File: src/rtl/easyaxi_slv_rd_if.sv
// ============================================================================
// Module      : easyaxi_slv_rd_if
// Description : AXI read-channel (AR + R) bundle for the easyaxi read slave.
// Revision    : 1.0 - initial release
// ============================================================================
`default_nettype none

`ifndef AXI_ID_W
`define AXI_ID_W 4
`endif
`ifndef AXI_ADDR_W
`define AXI_ADDR_W 32
`endif
`ifndef AXI_LEN_W
`define AXI_LEN_W 8
`endif
`ifndef AXI_SIZE_W
`define AXI_SIZE_W 3
`endif
`ifndef AXI_BURST_W
`define AXI_BURST_W 2
`endif
`ifndef AXI_DATA_W
`define AXI_DATA_W 32
`endif
`ifndef AXI_RESP_W
`define AXI_RESP_W 2
`endif

interface easyaxi_slv_rd_if;
    logic                      axi_slv_arvalid;
    logic                      axi_slv_arready;
    logic [`AXI_ID_W-1:0]      axi_slv_arid;
    logic [`AXI_ADDR_W-1:0]    axi_slv_araddr;
    logic [`AXI_LEN_W-1:0]     axi_slv_arlen;
    logic [`AXI_SIZE_W-1:0]    axi_slv_arsize;
    logic [`AXI_BURST_W-1:0]   axi_slv_arburst;

    logic                      axi_slv_rvalid;
    logic                      axi_slv_rready;
    logic [`AXI_ID_W-1:0]      axi_slv_rid;
    logic [`AXI_DATA_W-1:0]    axi_slv_rdata;
    logic [`AXI_RESP_W-1:0]    axi_slv_rresp;
    logic                      axi_slv_rlast;

    modport master (
        output axi_slv_arvalid, axi_slv_arid, axi_slv_araddr, axi_slv_arlen,
               axi_slv_arsize, axi_slv_arburst, axi_slv_rready,
        input  axi_slv_arready, axi_slv_rvalid, axi_slv_rid, axi_slv_rdata,
               axi_slv_rresp, axi_slv_rlast
    );

    modport slave (
        input  axi_slv_arvalid, axi_slv_arid, axi_slv_araddr, axi_slv_arlen,
               axi_slv_arsize, axi_slv_arburst, axi_slv_rready,
        output axi_slv_arready, axi_slv_rvalid, axi_slv_rid, axi_slv_rdata,
               axi_slv_rresp, axi_slv_rlast
    );
endinterface

`default_nettype wire

File: src/rtl/easyaxi_slv_rd.sv
// ============================================================================
// Module      : easyaxi_slv_rd
// Description : AXI read slave; buffers AR requests and answers each burst
//               in order with its beat address as read data.
// Revision    : 1.0 - initial release
// ============================================================================
`default_nettype none

`ifndef AXI_ID_W
`define AXI_ID_W 4
`endif
`ifndef AXI_ADDR_W
`define AXI_ADDR_W 32
`endif
`ifndef AXI_LEN_W
`define AXI_LEN_W 8
`endif
`ifndef AXI_SIZE_W
`define AXI_SIZE_W 3
`endif
`ifndef AXI_BURST_W
`define AXI_BURST_W 2
`endif
`ifndef AXI_DATA_W
`define AXI_DATA_W 32
`endif
`ifndef AXI_RESP_W
`define AXI_RESP_W 2
`endif

module easyaxi_slv_rd #(
    parameter int                      OST_DEPTH  = 4,
    parameter logic [`AXI_ADDR_W-1:0]  ADDR_LIMIT = 'h100
) (
    input  logic                clk,
    input  logic                rst_n,
    easyaxi_slv_rd_if.slave     axi
);

    localparam int c_PTR_W = $clog2(OST_DEPTH);
    localparam int c_AW    = `AXI_ADDR_W;
    localparam int c_DW    = `AXI_DATA_W;
    localparam int c_LW    = `AXI_LEN_W;
    localparam int c_SW    = `AXI_SIZE_W;

    localparam logic [c_PTR_W:0]            c_PTR_ONE  = 1;
    localparam logic [c_AW-1:0]             c_A_ONE    = 1;
    localparam logic [c_LW-1:0]             c_LEN_ONE  = 1;
    localparam logic [c_LW-1:0]             c_LEN_3    = 3;
    localparam logic [c_LW-1:0]             c_LEN_7    = 7;
    localparam logic [c_LW-1:0]             c_LEN_15   = 15;
    localparam logic [c_SW-1:0]             c_MAX_SIZE = c_SW'($clog2(c_DW / 8));
    localparam logic [`AXI_BURST_W-1:0]     c_FIXED    = 2'b00;
    localparam logic [`AXI_BURST_W-1:0]     c_WRAP     = 2'b10;
    localparam logic [`AXI_BURST_W-1:0]     c_RSVD     = 2'b11;
    localparam logic [`AXI_RESP_W-1:0]      c_OKAY     = 2'b00;
    localparam logic [`AXI_RESP_W-1:0]      c_SLVERR   = 2'b10;
    localparam logic [`AXI_RESP_W-1:0]      c_DECERR   = 2'b11;

    typedef enum logic [0:0] {
        S_IDLE  = 1'b0,
        S_BURST = 1'b1
    } state_t;

    typedef struct packed {
        logic [`AXI_ID_W-1:0]    id;
        logic [c_AW-1:0]         addr;
        logic [c_LW-1:0]         len;
        logic [c_SW-1:0]         size;
        logic [`AXI_BURST_W-1:0] burst;
    } ar_t;

    ar_t                      r_mem [OST_DEPTH];
    logic [c_PTR_W:0]         r_wr_ptr;
    logic [c_PTR_W:0]         r_rd_ptr;
    logic                     w_empty;
    logic                     w_full;
    logic                     w_push;
    logic                     w_pop;
    logic                     w_advance;
    ar_t                      w_head;

    state_t                   r_state;
    state_t                   w_state_nxt;

    logic [`AXI_ID_W-1:0]     r_id;
    logic [c_AW-1:0]          r_addr;
    logic [c_LW-1:0]          r_len;
    logic [c_LW-1:0]          r_cnt;
    logic [c_SW-1:0]          r_size;
    logic [`AXI_BURST_W-1:0]  r_burst;

    logic [c_AW-1:0]          w_bytes;
    logic [c_AW-1:0]          w_wrap_sz;
    logic [c_AW-1:0]          w_addr_incr;
    logic [c_AW-1:0]          w_addr_wrap;
    logic [c_AW-1:0]          w_addr_nxt;
    logic                     w_slverr;
    logic                     w_decerr;
    logic                     w_wrap_len_ok;

    // Full when the pointers differ only in their wrap bit.
    assign w_empty = (r_wr_ptr == r_rd_ptr);
    assign w_full  = (r_wr_ptr[c_PTR_W] != r_rd_ptr[c_PTR_W]) &&
                     (r_wr_ptr[c_PTR_W-1:0] == r_rd_ptr[c_PTR_W-1:0]);
    assign w_push  = axi.axi_slv_arvalid && !w_full;
    assign w_head  = r_mem[r_rd_ptr[c_PTR_W-1:0]];

    assign axi.axi_slv_arready = !w_full;

    always_ff @(posedge clk) begin
        if (w_push) begin
            r_mem[r_wr_ptr[c_PTR_W-1:0]] <= {axi.axi_slv_arid, axi.axi_slv_araddr,
                                             axi.axi_slv_arlen, axi.axi_slv_arsize,
                                             axi.axi_slv_arburst};
        end
    end

    always_ff @(posedge clk) begin
        if (!rst_n) begin
            r_wr_ptr <= '0;
            r_rd_ptr <= '0;
        end else begin
            if (w_push) r_wr_ptr <= r_wr_ptr + c_PTR_ONE;
            if (w_pop)  r_rd_ptr <= r_rd_ptr + c_PTR_ONE;
        end
    end

    always_ff @(posedge clk) begin
        if (!rst_n) r_state <= S_IDLE;
        else        r_state <= w_state_nxt;
    end

    always_comb begin
        w_state_nxt = r_state;
        w_pop       = 1'b0;
        w_advance   = 1'b0;
        case (r_state)
            S_IDLE: begin
                if (!w_empty) begin
                    w_pop       = 1'b1;
                    w_state_nxt = S_BURST;
                end
            end
            S_BURST: begin
                if (axi.axi_slv_rready) begin
                    if (r_cnt != '0)   w_advance   = 1'b1;
                    else if (!w_empty) w_pop       = 1'b1;
                    else               w_state_nxt = S_IDLE;
                end
            end
            default: w_state_nxt = S_IDLE;
        endcase
    end

    always_ff @(posedge clk) begin
        if (!rst_n) begin
            r_id    <= '0;
            r_addr  <= '0;
            r_len   <= '0;
            r_cnt   <= '0;
            r_size  <= '0;
            r_burst <= '0;
        end else if (w_pop) begin
            r_id    <= w_head.id;
            r_addr  <= w_head.addr;
            r_len   <= w_head.len;
            r_cnt   <= w_head.len;
            r_size  <= w_head.size;
            r_burst <= w_head.burst;
        end else if (w_advance) begin
            r_addr  <= w_addr_nxt;
            r_cnt   <= r_cnt - c_LEN_ONE;
        end
    end

    assign w_wrap_len_ok = (r_len == c_LEN_ONE) || (r_len == c_LEN_3) ||
                           (r_len == c_LEN_7)   || (r_len == c_LEN_15);
    assign w_slverr = (r_burst == c_RSVD) ||
                      ((r_burst == c_WRAP) && !w_wrap_len_ok) ||
                      (r_size > c_MAX_SIZE);
    assign w_decerr = (r_addr >= ADDR_LIMIT);

    assign w_bytes     = c_A_ONE << r_size;
    assign w_wrap_sz   = (c_AW'(r_len) + c_A_ONE) << r_size;
    assign w_addr_incr = (r_addr & ~(w_bytes - c_A_ONE)) + w_bytes;
    assign w_addr_wrap = (r_addr & ~(w_wrap_sz - c_A_ONE)) |
                         ((r_addr + w_bytes) & (w_wrap_sz - c_A_ONE));

    // Erroneous bursts still walk the address space as INCR.
    always_comb begin
        w_addr_nxt = w_addr_incr;
        if (!w_slverr) begin
            if (r_burst == c_FIXED)     w_addr_nxt = r_addr;
            else if (r_burst == c_WRAP) w_addr_nxt = w_addr_wrap;
        end
    end

    assign axi.axi_slv_rvalid = (r_state == S_BURST);
    assign axi.axi_slv_rlast  = (r_state == S_BURST) && (r_cnt == '0);
    assign axi.axi_slv_rid    = r_id;
    assign axi.axi_slv_rdata  = c_DW'(r_addr);
    assign axi.axi_slv_rresp  = w_slverr ? c_SLVERR : (w_decerr ? c_DECERR : c_OKAY);

endmodule

`default_nettype wire
File: src/flat_wrapper.sv
// flat-port wrapper written by rule: the top's interface ports become plain ports
module easyaxi_slv_rd_flat 
#(
    parameter int                      OST_DEPTH  = 4,
    parameter logic [`AXI_ADDR_W-1:0]  ADDR_LIMIT = 'h100
)
  (clk, rst_n, axi_axi_slv_arvalid, axi_axi_slv_arid, axi_axi_slv_araddr, axi_axi_slv_arlen, axi_axi_slv_arsize, axi_axi_slv_arburst, axi_axi_slv_rready, axi_axi_slv_arready, axi_axi_slv_rvalid, axi_axi_slv_rid, axi_axi_slv_rdata, axi_axi_slv_rresp, axi_axi_slv_rlast);
  easyaxi_slv_rd_if axi_i ();
  input  logic clk;
  input  logic rst_n;
  input wire logic [$bits(axi_i.axi_slv_arvalid)-1:0] axi_axi_slv_arvalid;
  input wire logic [$bits(axi_i.axi_slv_arid)-1:0] axi_axi_slv_arid;
  input wire logic [$bits(axi_i.axi_slv_araddr)-1:0] axi_axi_slv_araddr;
  input wire logic [$bits(axi_i.axi_slv_arlen)-1:0] axi_axi_slv_arlen;
  input wire logic [$bits(axi_i.axi_slv_arsize)-1:0] axi_axi_slv_arsize;
  input wire logic [$bits(axi_i.axi_slv_arburst)-1:0] axi_axi_slv_arburst;
  input wire logic [$bits(axi_i.axi_slv_rready)-1:0] axi_axi_slv_rready;
  output wire logic [$bits(axi_i.axi_slv_arready)-1:0] axi_axi_slv_arready;
  output wire logic [$bits(axi_i.axi_slv_rvalid)-1:0] axi_axi_slv_rvalid;
  output wire logic [$bits(axi_i.axi_slv_rid)-1:0] axi_axi_slv_rid;
  output wire logic [$bits(axi_i.axi_slv_rdata)-1:0] axi_axi_slv_rdata;
  output wire logic [$bits(axi_i.axi_slv_rresp)-1:0] axi_axi_slv_rresp;
  output wire logic [$bits(axi_i.axi_slv_rlast)-1:0] axi_axi_slv_rlast;
  assign axi_i.axi_slv_arvalid = axi_axi_slv_arvalid;
  assign axi_i.axi_slv_arid = axi_axi_slv_arid;
  assign axi_i.axi_slv_araddr = axi_axi_slv_araddr;
  assign axi_i.axi_slv_arlen = axi_axi_slv_arlen;
  assign axi_i.axi_slv_arsize = axi_axi_slv_arsize;
  assign axi_i.axi_slv_arburst = axi_axi_slv_arburst;
  assign axi_i.axi_slv_rready = axi_axi_slv_rready;
  assign axi_axi_slv_arready = axi_i.axi_slv_arready;
  assign axi_axi_slv_rvalid = axi_i.axi_slv_rvalid;
  assign axi_axi_slv_rid = axi_i.axi_slv_rid;
  assign axi_axi_slv_rdata = axi_i.axi_slv_rdata;
  assign axi_axi_slv_rresp = axi_i.axi_slv_rresp;
  assign axi_axi_slv_rlast = axi_i.axi_slv_rlast;
  easyaxi_slv_rd #(.OST_DEPTH(OST_DEPTH), .ADDR_LIMIT(ADDR_LIMIT)) u_core (.clk(clk), .rst_n(rst_n), .axi(axi_i));
endmodule
File: config.mk
export PLATFORM = asap7
export DESIGN_NAME = easyaxi_slv_rd_flat
export DESIGN_NICKNAME = d
export VERILOG_FILES = /design/src/rtl/easyaxi_slv_rd_if.sv /design/src/rtl/easyaxi_slv_rd.sv /design/src/flat_wrapper.sv
export SDC_FILE = /design/constraint.sdc
export NUM_CORES = 1
export LEC_CHECK = 0
export ABC_CLOCK_PERIOD_IN_PS = 450
export BUFFER_PORTS_ARGS = -buffer_cell BUFx4_ASAP7_75t_R
export CORE_MARGIN = 1
export CORE_UTILIZATION = 60
export CORNER = TC
export CTS_CLUSTER_SIZE = 40
export DETAILED_ROUTE_END_ITERATION = 8
export GPL_ROUTABILITY_DRIVEN = 0
export PLACE_DENSITY = 0.81
export SETUP_SLACK_MARGIN = 10.0
export SLEW_MARGIN = 20
export SYNTH_ARGS = -nofsm -noshare
export SYNTH_HDL_FRONTEND = slang
export SYNTH_SLANG_ARGS = --single-unit
File: constraint.sdc
# times in ps, capacitances in fF
create_clock -name clk -period 450 [get_ports clk]
set_input_delay 0 -clock clk [delete_from_list [all_inputs] [get_ports clk]]
set_output_delay 0 -clock clk [all_outputs]
set_load 10 [all_outputs]
==> results.md, run 1 <==
- Hold Vio Cnt, Final: 0
- Antenna Cells: 0
- # DRC: 0
- Global-route usage over all layers: 12.44%
- Adder-Cell Fraction of Synth Area: 0.1053%
- Main combinational cell family by area after synthesis: compound AO/OA/AOI/OAI gates
- Max_cap viols: 0
- Crit-path max FO: 14
- Drt pass-1 iters: 6
- DR vias: 15.06k
- Sequential area share after synthesis: 39.43%
- Tightest Hold Check Type: in2reg
- CP Class: reg2reg
- Hold-fix buffers at CTS: 297
- Setup crit end kind: flop
- Post-synthesis compound-gate area fraction: 25.54%
- RR Endpoint: u_core.axi.axi_slv_rdata[31]$_SDFFE_PN0P_
- Max-slew violations: 0
- Fin cells: 2079
- Layout area overhead: 19.98%
- Commonest non-fill, non-tap cell in the layout: BUFx2
- Die H: 19.97 µm
- Reg2reg start: u_core.r_size[1]$_SDFFE_PN0P_
- Area of the mapped netlist: 193.8 µm²
- Worst path cell trace: OA211x2, AND2x2, NAND3x1, NAND2x1, OR5x1, XNOR2x1, OA211x2
- Postcts setup bufs: 0
- Worst hold path cell count: 6
- Root buffer cell: BUFx4
- Initial core utilization: 60.66%
- RSZ-0062 raised after global routing: no
- Boundary pin count: 94
- Worst setup SP type: flop
- Outcome: finished clean
- Grt total ovfl: 0
- Critical path arrival: 491 ps
- Share of cells above drive strength 1: 38.32%
- Core footprint: 319.5 µm²
- Clock Path Buffers: 3
- VDD IR max: 4315 µV
- CP Buf/Inv Count: 0
- CTS sink count: 262
- Nets: 1978
- Die Width: 19.97 µm
- Yosys warns: 1
- Place WS: 61.22 ps
- CTS HTree Levels: 1
- Via/cell ratio: 7.245
- WL/cell: 2.017 µm
- PD cells: 16110 nW/µm²
- Fin crit share: 87.54%
- Final period demand of the worst path: 393.9 ps
- Clock buffer count from CTS: 30
- Final ANT Viol Nets: 0
- Core Rows: 66
- WP data required: 547 ps
- Syn nets: 1626
- Final WL: 4194 µm
- Mean post-synth cell area: 0.1233 µm²
- Clock skew: 7.603 ps
- CP most frequent cell: OA211x2
- Rel. slew slack: 47.93%
- CP max stage delay: 91 ps
- Placed Cells: 1720
- XOR/XNOR Fraction of Synth Area: 2.679%
- Delay-heaviest family, CP: simple AND/OR/NAND/NOR gates
- TNS Setup: 0 ps
- Starting DRT DRC Count: 443
- HP Start: axi_axi_slv_arvalid
- DP HPWL: 2601 µm
- R2r setup slk: 56 ps
- Leak: 199.3 nW
- Die area: 398.8 µm²
- Gate Count Post-Synth: 1572
- Worst skew pair latency: 102 ps
- Min-Delay Endpoint: u_core.r_wr_ptr[0]$_SDFFE_PN0P_
- Commonest cells after routing, fill and taps aside: 320 x BUFx2, 261 x AO21x1, 261 x DFFHQNx1
- First-pass GRT wire length: 6694 µm
- Achievable Freq: 2538 MHz
- Cts repair resizes: 0
- Worst path slowest cell: DFFHQNx1
- Design Power: 3.746 mW
- Simple-gate share of the synthesized area: 24.41%
- Final count of negative-setup-slack endpoints: 0
- Distinct cells, synth: 34
- Clock-pin slew on the worst setup and hold paths: 17 ps
- # port buffers: 93
- Slew @ Worst Pin: 166.6 ps
- Flops & latches, synth: 262
- Largest net degree at the start of global routing: 77
- R2R cell count: 7
- Worst setup margin: 56.06 ps
- CTS tree: done
- Vias in the first global route: 13.91k
final cells by class:
type                       instances  area [µm²]
fill                            1476       86.98
tap                              132       3.849
multi-input combinational       1040       102.2
sequential                       262       76.43
inverter                         156       6.823
timing repair buffer             434       35.65
clock buffer                      55       7.567
per-stage QoR:
step	hold WS (ps)	utilization [%]	cell area, µm²
floorplan	8.200	-	193.8
global placement	35.10	63.47	202.8
detailed placement	35.29	63.47	202.8
CTS	0.04109	72.61	232.0
global route	6.814	72.77	232.5
finish	11.17	72.77	232.5
worst reg2reg max path: cells and delay by family (launching register included):
family / cells / stage delay, ps
AO/OA/AOI/OAI: 2 / 88
XOR/XNOR: 1 / 25
flip-flops: 1 / 91
AND/OR/NAND/NOR: 4 / 186
synth_stat cells (all sizes together):
cell type	n	area (µm²)
OA222	1	0.1750
OA211	127	14.81
BUF	114	8.384
AO21	261	22.83
AND5	7	0.8165
OAI22	1	0.1458
AOI22	1	0.1458
AO221	6	0.8748
AOI211	6	1.050
OR2	5	0.4374
INV	156	6.823
AND2	48	4.199
AO32	7	0.8165
NAND2	113	9.885
AND4	12	1.225
OA31	3	0.6561
OA21	37	3.776
OR5	5	0.5832
OAI21	12	1.400
NOR2	227	19.86
FA	1	0.2041
NAND3	3	0.4811
XOR2	4	0.6415
NOR3	2	0.3208
DFFHQN	262	76.40
XNOR2	28	4.549
AND3	38	3.324
OR4	15	1.531
AO31	6	1.400
AOI21	10	1.166
AO211	1	0.2333
OR3	53	4.636
kinds of logic after synthesis:
kind of cell,Yosys count
DFF,262
adders and majority gates,1
and+or+nand+nor,528
buffers and inverters,270
AOI/OAI and AO/OA,479
xor gates and xnor gates,32
how the worst max path moves through the flow:
| stage | startpoint | endpoint | slack [ps] | cells past startpoint |
|---|---|---|---|---|
| final | u_core.r_size[1]$_SDFFE_PN0P_ | u_core.axi.axi_slv_rdata[31]$_SDFFE_PN0P_ | 56 | 7 |
| after global placement | u_core.r_size[1]$_SDFFE_PN0P_ | u_core.axi.axi_slv_rdata[11]$_SDFFE_PN0P_ | 65 | 7 |
| after CTS | u_core.r_size[1]$_SDFFE_PN0P_ | u_core.axi.axi_slv_rdata[31]$_SDFFE_PN0P_ | 60 | 7 |
| after global routing | u_core.r_size[1]$_SDFFE_PN0P_ | u_core.axi.axi_slv_rdata[31]$_SDFFE_PN0P_ | 46 | 7 |
| after detailed placement | u_core.r_size[1]$_SDFFE_PN0P_ | u_core.axi.axi_slv_rdata[11]$_SDFFE_PN0P_ | 61 | 7 |
| after floorplan | u_core.r_wr_ptr[1]$_SDFFE_PN0P_ | u_core.r_wr_ptr[1]$_SDFFE_PN0P_ | 63 | 9 |
registers in the layout, indices dropped and copies added (netlist names), named ones only:
signal                     cells
u_core.r_mem                 196
u_core.r_cnt                   8
u_core.r_wr_ptr                3
u_core.axi.axi_slv_rdata      32
u_core.axi.axi_slv_rvalid      1
u_core.r_rd_ptr                3
u_core.axi.axi_slv_rid         4
u_core.r_size                  3
u_core.r_burst                 2
u_core.r_len                   8
report_power, final:
part           internal (mW)  leakage, nW  switching [mW]
Combinational          0.893          130           0.857
Clock                  0.303         9.74           0.241
Sequential              1.20         59.9           0.250
Total                   2.40          199            1.35
metal layers:
metal / wire length [µm] / track usage (%)
M2: 1558 / 29.59
M7: 0 / 0
M3: 2037 / 25.78
M5: 87 / 2.014
M4: 510 / 2.914
M6: 0 / 0
(Power assumes the default switching activity.)
==> inputs of run 2 (changes only) <==
==> constraint.sdc (replaced) <==
# times in ps, capacitances in fF
create_clock -name clk -period 450 [get_ports clk]
set_input_delay 112.5 -clock clk [delete_from_list [all_inputs] [get_ports clk]]
set_output_delay 112.5 -clock clk [all_outputs]
set_load 10 [all_outputs]
==> results.md, run 2 (synthesis gave the netlist of run 1 again) <==
- WL/cell: 2.111 µm (+4.6%)
- Root buffer cell: BUFx4
- Worst skew pair latency: 104 ps (+3 ps)
- Critical path arrival: 338 ps (-153 ps)
- Length of routed wiring on M2: 1482 µm (-4.9%)
- Fin crit share: 100.1% (+13 points)
- PD cells: 17200 nW/µm² (+6.7%)
- Grt total ovfl: 0 (unchanged)
- Commonest cells after routing, fill and taps aside: 261 x AO21x1, 257 x DFFHQNx1, 227 x NOR2x1
- Die area: 398.8 µm² (unchanged)
- Drt pass-1 iters: 4 (-2)
- Via/cell ratio: 7.579 (+4.6%)
- Layout area overhead: 8.886%
- FF/Latch Area: 76.49 µm² (about the same)
- Crit-path max FO: 2 (-12)
- Share of cells above drive strength 1: 27.55% (-11 points)
- Leak: 179.9 nW (-9.7%)
- Initial core utilization: 60.66% (unchanged)
- R2R cell count: 7 (unchanged)
- Largest net degree at the start of global routing: 123 (+60%)
- Max_cap viols: 0 (unchanged)
- Global-route usage over all layers: 11.07% (-1.4 points)
- Max layer used: M5
- Tightest Hold Check Type: in2reg
- Boundary pin count: 94 (unchanged)
- Setup crit end kind: output port
- Rel. slew slack: 25.07% (-23 points)
- M4 routed WL: 472 µm (-7.5%)
- Final ANT Viol Nets: 0 (unchanged)
- Max-slew violations: 0 (unchanged)
- VDD IR max: 5472 µV (+27%)
- Starting DRT DRC Count: 421 (-5.0%)
- Design Power: 3.629 mW (-3.1%)
- Placed Cells: 1719 (-0.058%)
- Outcome: complete, but fails checks
- Commonest non-fill, non-tap cell in the layout: AO21x1
- Clock buffer count from CTS: 31 (+3.3%)
- # DRC: 0 (unchanged)
- First-pass GRT wire length: 5946 µm (-11%)
- Clock skew: 8.205 ps (+0.6020 ps)
- Hold Vio Cnt, Final: 0 (unchanged)
- Fin cells: 1780 (-14%)
- Achievable Freq: 2220 MHz (-13%)
- CP Class: reg2out
- Largest register FFs: 196 (unchanged)
- DR vias: 13.49k (-10%)
- Core Rows: 66 (unchanged)
- RSZ-0062 raised after global routing: yes
- Final WL: 3757 µm (-10%)
- Die Width: 19.97 µm (unchanged)
- WP data required: 338 ps (-210 ps)
- FILL cells: 1706 (+16%)
- Final count of negative-setup-slack endpoints: 1 (+1)
- Worst setup SP type: flop
- TNS Setup: -0.3875 ps (-0.3875 ps)
- Core footprint: 319.5 µm² (unchanged)
- Clock Path Buffers: 3 (unchanged)
- Footprint of the multi-input gates: 102.4 µm² (+0.23%)
- Slew @ Worst Pin: 239.8 ps (+73.17 ps)
- Antenna Cells: 0 (unchanged)
- WL M3: 1722 µm (-15%)
- Vias in the first global route: 12.02k (-14%)
- Clock-pin slew on the worst setup and hold paths: 17 ps (about the same)
- Nets: 1684 (-15%)
- Hold-fix buffers at CTS: 0 (-100%)
- Worst setup margin: -0.3875 ps (-56.45 ps)
- CTS HTree Levels: 1 (unchanged)
- WHS: 38.03 ps (+26.86 ps)
- CTS sink count: 262 (unchanged)
- # port buffers: 93 (unchanged)
- Worst hold path cell count: 2 (-4)
- Final period demand of the worst path: 450.4 ps (+56.45 ps)
- DP HPWL: 2556 µm (-1.7%)
- Die H: 19.97 µm (unchanged)
- Violated checks: negative setup slack
- CTS tree: done
-- run 2: cell types whose count changed in the layout (fill, tap and decap cells not counted), sizes merged --
cell	previous run	this run
BUF	489	187
INV	156	159
-- run 2: where the power goes --
part	total [mW]	internal [mW]	switching, mW
Combinational	1.67	0.838	0.835
Clock	0.516	0.279	0.238
Sequential	1.44	1.20	0.235
-- run 2: metrics by stage --
| step | setup slack [ps] | area, µm² | utilization, % |
|---|---|---|---|
| floorplan | 62.94 | 193.8 | - |
| global placement | 51.27 | 202.7 | 63.44 |
| detailed placement | 49.44 | 202.7 | 63.44 |
| CTS | -2.184 | 210.8 | 65.99 |
| global route | -13.43 | 211.0 | 66.05 |
| finish | -0.3875 | 211.0 | 66.05 |
-- run 2: layout make-up --
type,count,area share (%)
Inverter,156,3.241
Sequential cell,262,36.25
Tap cell,132,1.824
Multi-Input combinational cell,1040,48.54
Clock inverter,3,0.1036
Timing Repair Buffer,139,6.806
Clock buffer,48,3.241
-- run 2: final timing paths --
path | from | end | slack (ps)
max | u_core.r_burst[0]$_SDFFE_PN0P_ | axi_axi_slv_rresp[1] | -0.4
min | axi_axi_slv_araddr[10] | u_core.r_mem[2][23]$_DFFE_PP_ | 38
max reg2reg | u_core.r_cnt[0]$_SDFFE_PN0P_ | u_core.axi.axi_slv_rdata[11]$_SDFFE_PN0P_ | 57
min reg2reg | u_core.r_mem[3][9]$_DFFE_PP_ | u_core.r_mem[3][9]$_DFFE_PP_ | 71
-- run 2: critical path, cell delays in order (launching register included) --
cell and delay, ps:
DFFHQNx1 57, AND4x1 36, AND3x4 29, AO21x1 22
AND3x4 30, AND3x1 25, INVx1 10, BUFx6f 23
-- run 2: what timing repair did --
action / CTS / global route
setup buffers: 8 / 2
endpoints found under the setup margin: 2 / 2
pin swaps: 2 / 1
gates cloned: 0 / 0
resized for setup: 13 / 0
-- run 2: metal layers --
layer / GRT usage [%] / up-vias
M7: 0 / -
M3: 21.19 / 781
M2: 28.05 / 7208
M6: 0 / 0
M5: 1.832 / 0
M4: 2.963 / 95
M1: - / 5407
